`src/rtl/toll_pkg.sv`:
```
// Shared fee constants, class encodings and record field widths
// for the toll record buffer.
package toll_pkg;

  localparam int SEQ_W   = 8;
  localparam int CLASS_W = 2;
  localparam int DROP_W  = 8;

  localparam int BASE_FEE_C1   = 20;
  localparam int BASE_FEE_C2   = 35;
  localparam int BASE_FEE_C3   = 50;
  localparam int VIOLATION_FEE = 200;
  localparam int PENALTY_FEE   = 100;

  typedef enum logic [CLASS_W-1:0] {
    CLS_NONE = 2'b00,
    CLS_1    = 2'b01,
    CLS_2    = 2'b10,
    CLS_3    = 2'b11
  } cls_e;

  function automatic logic [31:0] class_fee(
    input logic [CLASS_W-1:0] cls
  );
    logic [31:0] f;
    f = 32'(VIOLATION_FEE);
    unique case (cls)
      CLS_1:   f = 32'(BASE_FEE_C1);
      CLS_2:   f = 32'(BASE_FEE_C2);
      CLS_3:   f = 32'(BASE_FEE_C3);
      default: f = 32'(VIOLATION_FEE);
    endcase
    return f;
  endfunction

endpackage

```
`src/rtl/toll_fifo.sv`:
```
// Circular record store; pointers carry one extra wrap bit so that
// full and empty are distinguished without a separate counter.
module toll_fifo #(
  parameter int DW    = 8,
  parameter int DEPTH = 4
) (
  input  logic                       clk,
  input  logic                       reset,
  input  logic                       push,
  input  logic                       pop,
  input  logic [DW-1:0]              wdata,
  output logic [DW-1:0]              rdata,
  output logic                       full,
  output logic                       empty,
  output logic [$clog2(DEPTH):0]     count
);

  localparam int AW = $clog2(DEPTH);

  logic [DW-1:0] mem [DEPTH];
  logic [AW:0]   wr_ptr;
  logic [AW:0]   rd_ptr;
  logic          do_push;
  logic          do_pop;

  assign empty = (wr_ptr == rd_ptr);
  assign full  = (wr_ptr[AW] != rd_ptr[AW]) &&
                 (wr_ptr[AW-1:0] == rd_ptr[AW-1:0]);
  assign count = wr_ptr - rd_ptr;

  assign do_pop  = pop & ~empty;
  assign do_push = push & (~full | do_pop);

  // Head is forced to zero when nothing is stored.
  assign rdata = empty ? '0 : mem[rd_ptr[AW-1:0]];

  // Pointer update; a pop frees the slot a same-cycle push needs.
  always_ff @(posedge clk or posedge reset) begin
    if (reset) begin
      wr_ptr <= '0;
      rd_ptr <= '0;
    end else begin
      if (do_push) wr_ptr <= wr_ptr + 1'b1;
      if (do_pop)  rd_ptr <= rd_ptr + 1'b1;
    end
  end

  // Record storage, no reset needed: pointers define contents.
  always_ff @(posedge clk) begin
    if (do_push) mem[wr_ptr[AW-1:0]] <= wdata;
  end

endmodule

```
`src/rtl/toll_record_buffer.sv`:
```
// Turns ETC done pulses into fee records and buffers them.
// Optional macro TOLL_PENALTY_EN adds an overspeed penalty fee.
module toll_record_buffer
  import toll_pkg::*;
#(
  parameter int WIDTH_SPEED = 14,
  parameter int FEE_WIDTH   = 16,
  parameter int DEPTH       = 4,
  parameter int SPEED_LIMIT = 80
) (
  input  logic                     clk,
  input  logic                     reset,
  input  logic                     done,
  input  logic [WIDTH_SPEED-1:0]   speed,
  input  logic [1:0]               valid_Epass,
  input  logic                     rec_ready,
  input  logic                     clr_ovf,
  output logic                     rec_valid,
  output logic [7:0]               rec_seq,
  output logic [1:0]               rec_class,
  output logic [WIDTH_SPEED-1:0]   rec_speed,
  output logic [FEE_WIDTH-1:0]     rec_fee,
  output logic                     rec_violation,
  output logic                     rec_overspeed,
  output logic [$clog2(DEPTH):0]   fifo_count,
  output logic [7:0]               drop_cnt,
  output logic                     overflow
);

  localparam int RW = SEQ_W + CLASS_W + WIDTH_SPEED + FEE_WIDTH + 2;

  localparam logic [WIDTH_SPEED:0] LIMIT =
    (WIDTH_SPEED+1)'(SPEED_LIMIT);

  localparam logic [31:0] FEE_MAX =
    (FEE_WIDTH >= 32) ? 32'hFFFF_FFFF
                      : ((32'd1 << FEE_WIDTH) - 32'd1);

  logic                   done_q;
  logic                   armed;
  logic                   evt;
  logic                   s1_vld;
  logic [WIDTH_SPEED-1:0] s1_speed;
  logic [CLASS_W-1:0]     s1_cls;
  logic [SEQ_W-1:0]       s1_seq;
  logic [SEQ_W-1:0]       seq_cnt;

  logic                   s2_over;
  logic                   s2_viol;
  logic [31:0]            s2_sum;
  logic [FEE_WIDTH-1:0]   s2_fee;
  logic [RW-1:0]          wdata;
  logic [RW-1:0]          rdata;
  logic                   full;
  logic                   empty;
  logic                   pop;
  logic                   drop;

  // armed blocks a done level that was already high out of reset.
  assign evt = done & ~done_q & armed;

  // Edge detector state.
  always_ff @(posedge clk or posedge reset) begin
    if (reset) begin
      done_q <= 1'b0;
      armed  <= 1'b0;
    end else begin
      done_q <= done;
      armed  <= armed | ~done;
    end
  end

  // Stage 1: capture the measurement and number the event.
  always_ff @(posedge clk or posedge reset) begin
    if (reset) begin
      s1_vld   <= 1'b0;
      s1_speed <= '0;
      s1_cls   <= '0;
      s1_seq   <= '0;
      seq_cnt  <= '0;
    end else begin
      s1_vld <= evt;
      if (evt) begin
        s1_speed <= speed;
        s1_cls   <= valid_Epass;
        s1_seq   <= seq_cnt;
        seq_cnt  <= seq_cnt + 1'b1;
      end
    end
  end

  // Stage 2: fee and flags, summed wide then saturated.
  always_comb begin
    s2_over = ({1'b0, s1_speed} > LIMIT);
    s2_viol = (s1_cls == CLS_NONE);
    s2_sum  = class_fee(s1_cls);
`ifdef TOLL_PENALTY_EN
    if (s2_over) s2_sum = s2_sum + 32'(PENALTY_FEE);
`endif
    if (s2_sum > FEE_MAX) s2_fee = '1;
    else                  s2_fee = FEE_WIDTH'(s2_sum);
  end

  assign wdata = {s1_seq, s1_cls, s1_speed,
                  s2_fee, s2_viol, s2_over};

  assign pop  = rec_valid & rec_ready;
  assign drop = s1_vld & full & ~pop;

  toll_fifo #(
    .DW    (RW),
    .DEPTH (DEPTH)
  ) u_fifo (
    .clk   (clk),
    .reset (reset),
    .push  (s1_vld),
    .pop   (pop),
    .wdata (wdata),
    .rdata (rdata),
    .full  (full),
    .empty (empty),
    .count (fifo_count)
  );

  assign rec_valid = ~empty;
  assign {rec_seq, rec_class, rec_speed,
          rec_fee, rec_violation, rec_overspeed} = rdata;

  // Drop accounting; a same-cycle drop wins over the clear.
  always_ff @(posedge clk or posedge reset) begin
    if (reset) begin
      overflow <= 1'b0;
      drop_cnt <= '0;
    end else if (clr_ovf) begin
      overflow <= drop;
      drop_cnt <= drop ? 8'd1 : 8'd0;
    end else if (drop) begin
      overflow <= 1'b1;
      if (drop_cnt != 8'hFF) drop_cnt <= drop_cnt + 1'b1;
    end
  end

endmodule
```
`config.mk`:
```
export PLATFORM = asap7
export DESIGN_NAME = toll_record_buffer
export DESIGN_NICKNAME = d
export VERILOG_FILES = /design/src/rtl/toll_pkg.sv /design/src/rtl/toll_fifo.sv /design/src/rtl/toll_record_buffer.sv
export SDC_FILE = /design/constraint.sdc
export NUM_CORES = 1
export LEC_CHECK = 0
export BUFFER_PORTS_ARGS = -buffer_cell BUFx2_ASAP7_75t_R
export CAP_MARGIN = 20
export CORE_MARGIN = 3
export CORE_UTILIZATION = 43
export CORNER = WC
export DETAILED_ROUTE_END_ITERATION = 7
export GPL_TIMING_DRIVEN = 0
export PLACE_DENSITY = 0.75
export SETUP_SLACK_MARGIN = 40.0
export SKIP_CTS_REPAIR_TIMING = 1
export SYNTH_ARGS = -nofsm -noshare
export SYNTH_HDL_FRONTEND = slang
export SYNTH_SLANG_ARGS = --single-unit
```
`constraint.sdc`:
```
# times in ps, capacitances in fF
create_clock -name clk -period 480 [get_ports clk]
set_input_delay 48 -clock clk [delete_from_list [all_inputs] [get_ports clk]]
set_output_delay 48 -clock clk [all_outputs]
set_load 1 [all_outputs]
```
Word level (Yosys, flattened, before mapping)
Memories as Yosys holds them, arrays and structs flattened.
Cells that the tools add are included.
{ "word_totals": {"ram_bits": 168, "word_cells": 56, "in_bits": 21, "n_memories": 1, "latch_bits": 0, "mem_bits_ro": 0, "regBits": 50, "output_inout_bits": 55} }
{ "classes": {"div": 0, "shifts": 0, "mul": 0, "n_mux": 11, "magnitude_cmp": 2, "n_reduce_logical": 5, "n_addsub": 5, "bitwise_logic": 14, "eq_ne": 7} }
{ "memory_table": {"columns": ["name", "depth", "word_bits", "read_ports", "rd_clocked_by_memory_dff", "wr", "line_no", "text"], "rows": [
  ["u_fifo.mem", 4, 42, 1, 0, 1, "toll_fifo.sv:20", "logic [DW-1:0] mem [DEPTH];"]
]} }
{ "op_table": {"columns": ["cell", "n"], "rows": [
  ["2-to-1 mux 42 bit", 1],
  ["> comparator 32 x 16 -> 1 bit, second input constant", 1],
  ["2-to-1 mux 8 bit", 3],
  ["one-hot mux 8 bit (3 select lines)", 1],
  ["adder 8 x 1 -> 8 bit, second input constant", 2],
  ["2-to-1 mux 16 bit", 1],
  ["> comparator 14 x 7 -> 1 bit, second input constant", 1],
  ["inequality test 8 bit, second input constant", 1],
  ["bitwise AND 1 bit", 7],
  ["adder 3 x 1 -> 3 bit, second input constant", 2],
  ["2-to-1 mux 1 bit", 5],
  ["NOT 1 bit", 5],
  ["== test 2 bit, second input constant", 2],
  ["nonzero test 2 bit", 2],
  ["== test 3 bit", 1],
  ["subtractor 3 bit", 1],
  ["== test 2 x 1 -> 1 bit, second input constant", 1],
  ["== test 2 bit", 1],
  ["zero test 2 bit", 1],
  ["bitwise OR 1 bit", 2],
  ["AND reduction 2 bit", 1],
  ["logical AND 1 bit", 1],
  ["inequality test 1 bit", 1]
]} }

Logic depth before layout (Yosys ltp)
Gate-level depths: netlist of run 1.
{ "logic_depth": {"ltp_word": 8, "depth_mapped": 7, "ltp_nobuf": 5} }

Cells and area by module
Synthesis of run 1 repeated with hierarchy kept, for this count alone.
{ "hier_totals": {"cells_unflattened": 1137, "area_unflattened_um2": 152.740} }
{ "modules_own_cells": {"columns": ["mod", "area_each_um2", "cells_per_inst", "seq_area_each_um2", "instances"], "rows": [
  ["toll_fifo", 122.253, 933, 51.263, 1],
  ["toll_record_buffer", 30.487, 204, 16.680, 1]
]} }

Least setup slack after synthesis of run 1
OpenSTA, ideal clock, no wires.
{ "synth_path": {"path_type": "register -> register", "startpoint": "reg u_fifo.wr_ptr[0]", "endpoint": "mem u_fifo.mem[0][0] in the netlist's numbering", "path_stages_with_launch": 7, "required_time_ps": 451.1, "period_less_slack_ps": 432.5, "setup_slack_ps": 47.5, "n_path_buf": 1, "arrival_ps": 403.7, "setup_ps": 28.9, "cell_sequence": "DFFASRHQNx1 XNOR2x2 INVx3 OR4x1 BUFx6f NAND2x2 OA21x2"} }
{ "synth_between": {"elab_chain_len": 8, "word_cells_on_any_way": 11, "classes_between": "eq/ne (2); mux (2); bitwise (6); reduce/logical (1)"} }
{ "synth_lines": {"columns": ["item", "line_no", "text"], "rows": [
  ["start: declaration", "toll_fifo.sv:21", "logic [AW:0] wr_ptr;"],
  ["start signal: assignment", "toll_fifo.sv:43", "if (do_push) wr_ptr <= wr_ptr + 1'b1;"],
  ["== test 3 bit", "toll_fifo.sv:26", "assign empty = (wr_ptr == rd_ptr);"],
  ["NOT 1 bit", "toll_fifo.sv:31, toll_record_buffer.sv:125", null],
  ["bitwise AND 1 bit", "toll_record_buffer.sv:107", "assign pop = rec_valid & rec_ready;"],
  ["bitwise AND 1 bit", "toll_fifo.sv:31", "assign do_pop = pop & ~empty;"],
  ["bitwise OR 1 bit", "toll_fifo.sv:32", "assign do_push = push & (~full | do_pop);"],
  ["bitwise AND 1 bit", "toll_fifo.sv:32", null],
  ["2-to-1 mux 1 bit", "toll_fifo.sv:50", "if (do_push) mem[wr_ptr[AW-1:0]] <= wdata;"],
  ["2-to-1 mux 1 bit (implied by the code)", "toll_fifo.sv:50", null],
  ["end: declaration", "toll_fifo.sv:20", null]
]} }
Several ways; a longest one is shown, not always the timed one.

Worst setup path in the final report of run 1
{ "layout_path": {"startpoint": "reg u_fifo.rd_ptr[1]", "endpoint": "out rec_fee[7]"} }
{ "layout_between": {"elab_chain_len": 2, "word_cells_on_any_way": 3, "classes_between": "eq/ne (1); mux (1); memory (1)"} }
{ "layout_lines": {"columns": ["item", "line_no", "text"], "rows": [
  ["start: declaration", "toll_fifo.sv:22", "logic [AW:0] rd_ptr;"],
  ["start signal: assignment", "toll_fifo.sv:44", "if (do_pop) rd_ptr <= rd_ptr + 1'b1;"],
  ["memory (4 x 42 bit) or == test 3 bit (tied branches)", null, null],
  ["2-to-1 mux 42 bit *", "toll_fifo.sv:35", "assign rdata = empty ? '0 : mem[rd_ptr[AW-1:0]];"],
  ["end: declaration", "toll_record_buffer.sv:22", "output logic [FEE_WIDTH-1:0] rec_fee,"]
]} }
Every way passes the cells marked *; elsewhere a longest branch is shown, timed or not.

==> results of run 1 <==
routing by layer:
metal	global-route usage, %	wire, microns	vias to the layer above
M7	0	0	-
M6	0	0	0
M5	1.38	64	0
M4	2.46	319	64
M3	12.3	1340	525
M2	15.0	1070	4591
M1	-	-	3270
cell type report:
cell class	count	area, sq um
inverters	81	3.63
clock buffers	21	4.88
repair buffers	173	14.7
plain buffers	89	9.16
multi-input cells	507	53.2
flip-flops and latches	162	51.6
well taps	118	3.44
tie cells	58	2.54
fillers	1322	116
clock inverters	11	1.47
placed cells by master, fill, tap and decap left out, drive strengths merged:
| cell | count |
|---|---|
| OR4 | 5 |
| AND3 | 61 |
| BUF | 283 |
| CKINVDC | 2 |
| AOI21 | 109 |
| TIEHI | 50 |
| AND4 | 6 |
| AND2 | 11 |
| AND5 | 2 |
| TIELO | 8 |
| OR3 | 20 |
| NAND2 | 79 |
| NOR2 | 6 |
| OA31 | 1 |
| OR5 | 4 |
| DFFASRHQN | 50 |
| AO21 | 6 |
| OA21 | 103 |
| OA211 | 57 |
| OAI21 | 13 |
| INV | 90 |
| XNOR2 | 9 |
| DFFHQN | 112 |
| OR2 | 6 |
| AOI211 | 1 |
| NAND3 | 1 |
| FA | 1 |
| XOR2 | 6 |
through the flow:
stage               instance area, sq um  setup TNS (ps)  power (uW)
floorplan                            118               0        1220
global placement                     126           -55.1        1430
detailed placement                   127           -95.0        1440
CTS                                  133           -4449        1750
global route                         145           -3512        1960
finish                               145           -2889        1880
sequential cells by signal, summed over array words and instances, names as in the netlist:
name,count
armed,1
done_q,1
drop_cnt,8
overflow,1
s1_cls,2
s1_seq,8
s1_speed,14
s1_vld,1
seq_cnt,8
u_fifo.mem,112
u_fifo.rd_ptr,3
u_fifo.wr_ptr,3
worst max-delay path by stage:
stage,startpoint,to,slack (ps),cells past startpoint
3_5_place_dp,u_fifo.rd_ptr[1]$_DFFE_PP0P_,rec_fee[3],-20,7
2_1_floorplan,u_fifo.wr_ptr[0]$_DFFE_PP0P_,u_fifo.mem[0][0]$_DFFE_PP_,47,6
4_1_cts,u_fifo.rd_ptr[1]$_DFFE_PP0P_,rec_fee[3],-157,7
3_3_place_gp,u_fifo.rd_ptr[1]$_DFFE_PP0P_,rec_fee[6],-12,7
6_report,u_fifo.rd_ptr[1]$_DFFE_PP0P_,rec_fee[7],-90,7
5_1_grt,u_fifo.rd_ptr[1]$_DFFE_PP0P_,rec_fee[6],-106,7
report_power, final:
part           switching, uW  total [uW]  leakage, uW  internal, uW
registers                100         623        0.490           522
logic                    403         949         1.11           545
clock network            130         311        0.121           181
worst max-delay path, stage by stage (launching register included):
cell and delay [ps]:
DFFASRHQNx1 105, BUFx2 44, BUFx6f 34, BUFx2 52, OA211x2 56, OA21x2 46
BUFx3 32, BUFx6f 24
logic make-up (layout without fill, tap and decap cells):
family,after synthesis,in the layout
DFF,162,162
and+or+nand+nor,200,201
AOI/OAI and AO/OA,290,290
other,2,58
buffers and inverters,170,375
adders and majority gates,1,1
xor gates and xnor gates,15,15
==> impl_metrics.json, run 1 <==
{
  "max_freq_mhz": 1760,
  "post-synth-top-area-cell": "DFFHQNx1",
  "areaGrowthSynthToFinish_pct": 25.1,
  "die_h_microns": 22.4,
  "gr-total-overflow": 0,
  "clock-sinks": 162,
  "wire_per_inst_microns": 2.29,
  "synthSimpleGateAreaFrac_pct": 15.6,
  "io_buffers": 67,
  "setup_viol": 39,
  "synth_comb_area_leader": "compound AO/OA/AOI/OAI gates",
  "cap_violations": 0,
  "cts.path.max_buffers": 2,
  "dpl.hpwl_mm": 1.98,
  "synth_area_sq_um": 116,
  "antenna_left": 0,
  "vias_per_cell": 6.93,
  "ys_seq_area_share_pct": 44.6,
  "rsz0062_at_grt": "yes",
  "synth_compound_area_share_pct": 27.9,
  "ys_types": 33,
  "synth_fa_ha_area_share_pct": 0.177,
  "ir_worst_vdd_uv": 6540,
  "nNetsFinal": 1111,
  "final_cells": 1220,
  "numCtsBuffers": 17,
  "crit_path_start_kind": "flip-flop",
  "dp.cells": 1083,
  "grt_max_degree": 21,
  "place_congestion": 0.547,
  "synth_xor_area_share_pct": 2.08,
  "r2r-end": "drop_cnt[5]$_DFFE_PP0P_",
  "synthTopCellsByCount": "112 x DFFHQNx1, 109 x AOI21x1, 103 x OA21x2",
  "grt_pass1_wl_mm": 4.08,
  "final-max-slew-violation-count": 0,
  "synth_area_leaders": "DFFHQNx1 28%, DFFASRHQNx1 16%, AOI21x1 11%",
  "drive_above_1_share_pct": 45.0,
  "fin_crit_ps": 570,
  "io_pins": 76,
  "p_leak_uw": 1.72,
  "min-delay-start": "speed[12]",
  "syn_area_per_cell_sq_um": 0.138,
  "min_path_cells": 4,
  "synthCells": 840,
  "synth_top_area_share_pct": 28.2,
  "clock_skew_ps": 10.7,
  "post-route-period-util_pct": 119,
  "grt_use_total_pct": 6.40,
  "place_ws_ps": -20.1,
  "wl_mm": 2.80,
  "start_util_pct": 44.4,
  "clkTransAtPathRegs_ps": 26,
  "drc": 0,
  "die_w_microns": 22.4,
  "finalHoldViolCount": 0,
  "timing.rr.start": "u_fifo.wr_ptr[0]$_DFFE_PP0P_",
  "clk_latency_ps": 128,
  "num_antenna_cells": 0,
  "synth_ff_type": "DFFHQNx1",
  "hold_path_class": "primary input to flip-flop",
  "status": "finished with violations",
  "cp_data_arrival_time_ps": 522,
  "holdWs_ps": 5.68,
  "reg2reg_depth": 8,
  "violations": "setup timing",
  "cp-end-kind": "output pin",
  "ys_async_sr_fraction_pct": 30.9,
  "cts_tree": "done",
  "vias": 8450,
  "ys_seq_elements": 162,
  "grt_pass1_vias": 7006,
  "dieArea_sq_um": 502,
  "critical_path_class": "flip-flop to output pin",
  "first_pass_iters": 4,
  "core_sq_um": 261,
  "crit_required_ps": 432,
  "worst_slack_ps": -89.8,
  "worst_pin_slew_ps": 124,
  "worst_slew_margin_rel_pct": 61.2,
  "synth.most_common_cell": "DFFHQNx1",
  "crit_fanout": 10,
  "p_per_area_mw_per_mm2": 13000,
  "cts_root_buf": "BUFx4",
  "fp-row-count": 59,
  "final_util_pct": 55.5,
  "hold_end": "s1_speed[12]$_DFFE_PP0P_",
  "drt-initial-drc-count": 165,
  "cts.htree.levels": 4,
  "yosys_warnings": 1,
  "rrSetupSlack_ps": -9
}
Note: power is estimated with default switching activity, not from simulation.
==> run 2: changes to the inputs <==
--- a/config.mk
+++ b/config.mk
@@ -12,7 +12,6 @@
 export CORNER = WC
 export DETAILED_ROUTE_END_ITERATION = 7
 export GPL_TIMING_DRIVEN = 0
-export PLACE_DENSITY = 0.75
 export SETUP_SLACK_MARGIN = 40.0
 export SKIP_CTS_REPAIR_TIMING = 1
 export SYNTH_ARGS = -nofsm -noshare
==> run 2 against run 1 <==
  * Routed wire length rose by 3.3%
  * Highest routed layer unchanged
  * The flow still finishes with violations (setup timing)
  * Sequential power about the same
  * Worst hold slack improved by 0.58 ps
  * Register-to-register slack better by 13 ps
  * Critical endpoint is now rec_fee[1]
  * Clock-buffer cell count increased by 2
  * Sequential share of layout area increased by 0.15 points
  * Global-route usage increased by 0.13 points
  * Via count is essentially flat
  * Combinational power is 0.5% lower
  * First-iteration DRC count decreased by 7.3%
  * Largest cell class unchanged
==> impl_metrics.json, run 2 (same netlist as run 1, synthesis figures left out) <==
{
  "fin_crit_ps": 568,
  "nNetsFinal": 1106,
  "die_h_microns": 22.4,
  "dieArea_sq_um": 502,
  "clock-sinks": 162,
  "grt_pass1_wl_mm": 4.14,
  "layout_commonest_cell": "BUFx2",
  "dpl.hpwl_mm": 2.03,
  "layout_common_cells": "161 x BUFx2, 112 x DFFHQNx1, 109 x AOI21x1",
  "wl_mm": 2.89,
  "finalHoldViolCount": 0,
  "clk_latency_ps": 127,
  "first_pass_iters": 4,
  "grt_pass1_vias": 6962,
  "antenna_left": 0,
  "worst_pin_slew_ps": 108,
  "drive_above_1_share_pct": 44.8,
  "violations": "setup timing",
  "worst_slew_margin_rel_pct": 66.3,
  "numCtsBuffers": 17,
  "crit_path_start_kind": "flip-flop",
  "final-max-slew-violation-count": 0,
  "final_util_pct": 55.3,
  "place_congestion": 0.547,
  "drc": 0,
  "wire_per_inst_microns": 2.38,
  "hold_path_class": "primary input to flip-flop",
  "setup_viol": 37,
  "min-delay-start": "speed[7]",
  "wl_m4_microns": 249,
  "critical_path_class": "flip-flop to output pin",
  "timing.rr.start": "u_fifo.rd_ptr[1]$_DFFE_PP0P_",
  "worst_slack_ps": -88.4,
  "cp-end-kind": "output pin",
  "cp_data_arrival_time_ps": 520,
  "drt-initial-drc-count": 153,
  "gr-total-overflow": 0,
  "ir_worst_vdd_uv": 6960,
  "die_w_microns": 22.4,
  "clkTransAtPathRegs_ps": 25,
  "rsz0062_at_grt": "yes",
  "wl_m3_mm": 1.38,
  "wl_m2_mm": 1.20,
  "io_pins": 76,
  "grt_use_total_pct": 6.53,
  "min_path_cells": 4,
  "grt_max_degree": 21,
  "largest_register_ffs": 112,
  "vias": 8451,
  "p_per_area_mw_per_mm2": 12800,
  "crit_fanout": 6,
  "core_sq_um": 261,
  "status": "finished with violations",
  "cts_tree": "done",
  "crit_required_ps": 432,
  "vias_per_cell": 6.96,
  "p_leak_uw": 1.73,
  "cts.htree.levels": 4,
  "fp-row-count": 59,
  "cap_violations": 0,
  "areaGrowthSynthToFinish_pct": 24.6,
  "place_ws_ps": -11.5,
  "reg2reg_depth": 7,
  "cts.path.max_buffers": 2,
  "cts_root_buf": "BUFx4",
  "io_buffers": 67,
  "clock_skew_ps": 9.41,
  "crit_path_start": "u_fifo.rd_ptr[1]$_DFFE_PP0P_",
  "post-route-period-util_pct": 118,
  "start_util_pct": 44.4,
  "max_freq_mhz": 1760,
  "num_antenna_cells": 0
}
[run 2: cell type report]
type                            instances  area, sq um
Multi-Input combinational cell        507         53.2
Clock inverter                          9        0.816
Inverter                               81         3.62
Tap cell                              118         3.44
Clock buffer                           23         4.51
Timing Repair Buffer                  168         15.5
Sequential cell                       162         51.6
Tie cell                               58         2.54
Fill cell                            1419          117
Buffer                                 89         8.81
[run 2: critical path, stage by stage, from the launching register on]
cell	delay [ps]
DFFASRHQNx1	132
XOR2x2	65
OR3x2	70
BUFx6f	39
OA21x2	32
BUFx3	31
BUFx6f	24
[run 2: stage by stage]
stage | cell area [sq um] | hold WS [ps] | total power, uW | TNS [ps] | std cells
floorplan | 118 | 29.1 | 1220 | 0 | 896
global placement | 126 | 59.8 | 1440 | -69.9 | 1081
detailed placement | 127 | 60.2 | 1440 | -109 | 1083
CTS | 132 | -77.1 | 1720 | -4446 | 1115
global route | 144 | -0.580 | 1920 | -3573 | 1215
finish | 144 | 6.26 | 1850 | -2885 | 1215
[run 2: per-layer routing]
metal	GRT usage, %	share of wire (%)
M4	2.30	8.6
M6	0	0
M2	15.5	42
M3	12.7	48
M7	0	0
M5	1.20	1.9
[run 2: final timing paths]
kind,endpoint,slack [ps]
worst max-delay path,rec_fee[1],-88
worst min-delay path,s1_speed[7]$_DFFE_PP0P_,6
worst max register to register,u_fifo.mem[3][40]$_DFFE_PP_,4
worst min register to register,u_fifo.mem[2][4]$_DFFE_PP_,77
max in group asynchronous,drop_cnt[6]$_DFFE_PP0P_,374
min in group asynchronous,seq_cnt[1]$_DFFE_PP0P_,29
[run 2: where the power goes]
group          internal [uW]  switching, uW  total, uW
clock                    159            123        283
combinational            542            401        944
sequential               522           97.3        620
total                   1220            622       1850
==> run 3: changes to the inputs <==
--- a/config.mk
+++ b/config.mk
@@ -10,6 +10,7 @@
 export CORE_MARGIN = 3
 export CORE_UTILIZATION = 43
 export CORNER = WC
+export CTS_BUF_LIST = BUFx4_ASAP7_75t_R BUFx8_ASAP7_75t_R BUFx16f_ASAP7_75t_R
 export DETAILED_ROUTE_END_ITERATION = 7
 export GPL_TIMING_DRIVEN = 0
 export SETUP_SLACK_MARGIN = 40.0
==> constraint.sdc (replaced) <==
# times in ps, capacitances in fF
create_clock -name clk -period 634 [get_ports clk]
set_input_delay 63.4 -clock clk [delete_from_list [all_inputs] [get_ports clk]]
set_output_delay 63.4 -clock clk [all_outputs]
set_load 1 [all_outputs]
==> run 3 against run 2 <==
  * The flow now finishes without violations
  * Combinational power is 27% lower
  * Utilization down 1.2 points
  * Critical endpoint unchanged
  * Largest power group unchanged
  * Register-to-register slack better by 96 ps
  * Critical path type unchanged
  * Sequential share of layout area is 0.77 points higher
==> impl_metrics.json, run 3 (same netlist as run 1, synthesis figures left out) <==
{
  "max_freq_mhz": 1610,
  "drc": 0,
  "worst_slew_margin_rel_pct": 50.7,
  "final_cells": 1188,
  "areaGrowthSynthToFinish_pct": 21.9,
  "drive_above_1_share_pct": 43.4,
  "pwr-share-clk_pct": 18.8,
  "place_congestion": 0.547,
  "dp.cells": 1083,
  "hold_path_class": "primary input to flip-flop",
  "worst_pin_slew_ps": 158,
  "layout_commonest_cell": "BUFx2",
  "design_area_sq_um": 141,
  "p_seq_share_pct": 33.0,
  "p_sw_uw": 475,
  "cpLargestDelayFamily": "flip-flops",
  "holdWs_ps": 6.66,
  "setup_viol": 0,
  "dpl_cell_area_sq_um": 127,
  "die_h_microns": 22.4,
  "largest_register_ffs": 112,
  "p_leak_uw": 1.62,
  "max_stage_delay_ps": 132,
  "cp_data_arrival_time_ps": 558,
  "regArea_sq_um": 51.6,
  "status": "finished, final reports clean",
  "first_pass_iters": 4,
  "crit_required_ps": 571,
  "cts_tree": "done",
  "grt_max_degree": 21,
  "dieArea_sq_um": 502,
  "grt_pass1_wl_mm": 4.15,
  "num_antenna_cells": 0,
  "crit_path_start_kind": "flip-flop",
  "fin_crit_ps": 621,
  "antenna_left": 0,
  "fill_cells": 1433,
  "crit_path_top_delay_cell": "DFFASRHQNx1",
  "min_path_cells": 6,
  "grt_use_total_pct": 6.54,
  "clk_latency_ps": 161,
  "worst_path_most_repeated_cell": "BUFx6f",
  "final_util_pct": 54.1,
  "tns_ps": 0,
  "crit_fanout": 6,
  "grt_pass1_vias": 6965,
  "cp_num_buf_inv": 3,
  "io_buffers": 67,
  "cts.path.max_buffers": 2,
  "swShare_pct": 33.4,
  "cts_root_buf": "BUFx4",
  "wl_mm": 2.83,
  "clock-sinks": 162,
  "finalHoldViolCount": 0,
  "multiInputGateArea_sq_um": 53.0,
  "vias": 8351,
  "vias_per_cell": 7.03,
  "io_pins": 76,
  "numCtsBuffers": 17,
  "crit_cells": 6,
  "cp-end-kind": "output pin",
  "nNetsFinal": 1079,
  "rsz0062_at_grt": "yes",
  "pwr-share-comb_pct": 48.1,
  "clkTransAtPathRegs_ps": 23,
  "cap_violations": 0,
  "p_per_area_mw_per_mm2": 10100,
  "die_w_microns": 22.4,
  "drt-initial-drc-count": 108,
  "critical_path_class": "flip-flop to output pin",
  "intPower_uw": 947,
  "core_sq_um": 261,
  "layout_common_cells": "171 x BUFx2, 112 x DFFHQNx1, 109 x AOI21x1",
  "start_util_pct": 44.4,
  "gr-total-overflow": 0,
  "wire_per_inst_microns": 2.39,
  "ir_worst_vdd_uv": 5310,
  "clock_skew_ps": 13.1,
  "dpl.hpwl_mm": 2.03,
  "final-max-slew-violation-count": 0,
  "path_cells": "XOR2x2 > OR3x2 > BUFx6f > OA21x2 > BUFx3 > BUFx6f",
  "post-route-period-util_pct": 97.9,
  "fp-row-count": 59,
  "cts.htree.levels": 4,
  "reg2reg_depth": 7
}
## run 3: changes by cell type in the layout (fill, tap and decap cells not counted), moves of 4 or more
cell | before | now
BUFx2 | 161 | 171
BUFx6f | 43 | 21
INVx2 | 1 | 5
BUFx3 | 40 | 32
BUFx16f | 0 | 16
BUFx10 | 19 | 0
## run 3: path summary, 6_finish.rpt
kind / to / from / slack [ps]
setup reg to reg: u_fifo.mem[2][36]$_DFFE_PP_ / u_fifo.rd_ptr[1]$_DFFE_PP0P_ / 100
min in group asynchronous: seq_cnt[1]$_DFFE_PP0P_ / reset / 10
hold reg to reg: u_fifo.mem[2][4]$_DFFE_PP_ / u_fifo.mem[2][4]$_DFFE_PP_ / 77
max in group asynchronous: drop_cnt[6]$_DFFE_PP0P_ / reset / 533
hold / removal: armed$_DFF_PP0_ / done / 7
setup / recovery: rec_fee[1] / u_fifo.rd_ptr[1]$_DFFE_PP0P_ / 13
## run 3: layout make-up
| type | count | area share, % |
|---|---|---|
| Timing Repair Buffer | 142 | 8.46 |
| Buffer | 89 | 5.74 |
| Tap cell | 118 | 2.44 |
| Tie cell | 58 | 1.80 |
| Inverter | 81 | 2.57 |
| Sequential cell | 162 | 36.6 |
| Clock buffer | 20 | 4.08 |
| Multi-Input combinational cell | 506 | 37.6 |
| Clock inverter | 12 | 0.703 |
## run 3: worst reg2reg max path, stage by stage, from the launching register on
cell and delay [ps]:
DFFASRHQNx1 132, BUFx2 51, XNOR2x2 44, AND4x1 70, BUFx3 59, NOR2x2 51, BUFx3 67, AOI21x1 28
## run 3: power by group through the flow
stage          clock, uW  combinational, uW  sequential [uW]
6_report             268                685              471
5_1_grt              278                726              477
4_1_cts              270                613              473
3_5_place_dp           0                612              480
3_3_place_gp           0                608              479
2_1_floorplan          0                456              471
## run 3: layer usage
metal | track usage (%) | routed length [microns] | vias to the layer above
M1 | - | - | 3204
M2 | 15.6 | 1180 | 4712
M3 | 12.7 | 1350 | 381
M4 | 2.23 | 241 | 54
M5 | 1.20 | 56 | 0
M6 | 0 | 0 | 0
M7 | 0 | 0 | -
## run 3: per-stage QoR
stage / power (uW) / setup slack (ps)
after floorplan: 927 / 189
after global placement: 1090 / 131
after detailed placement: 1090 / 127
after CTS: 1360 / -42.3
after global routing: 1480 / -0.590
final: 1420 / 13.1
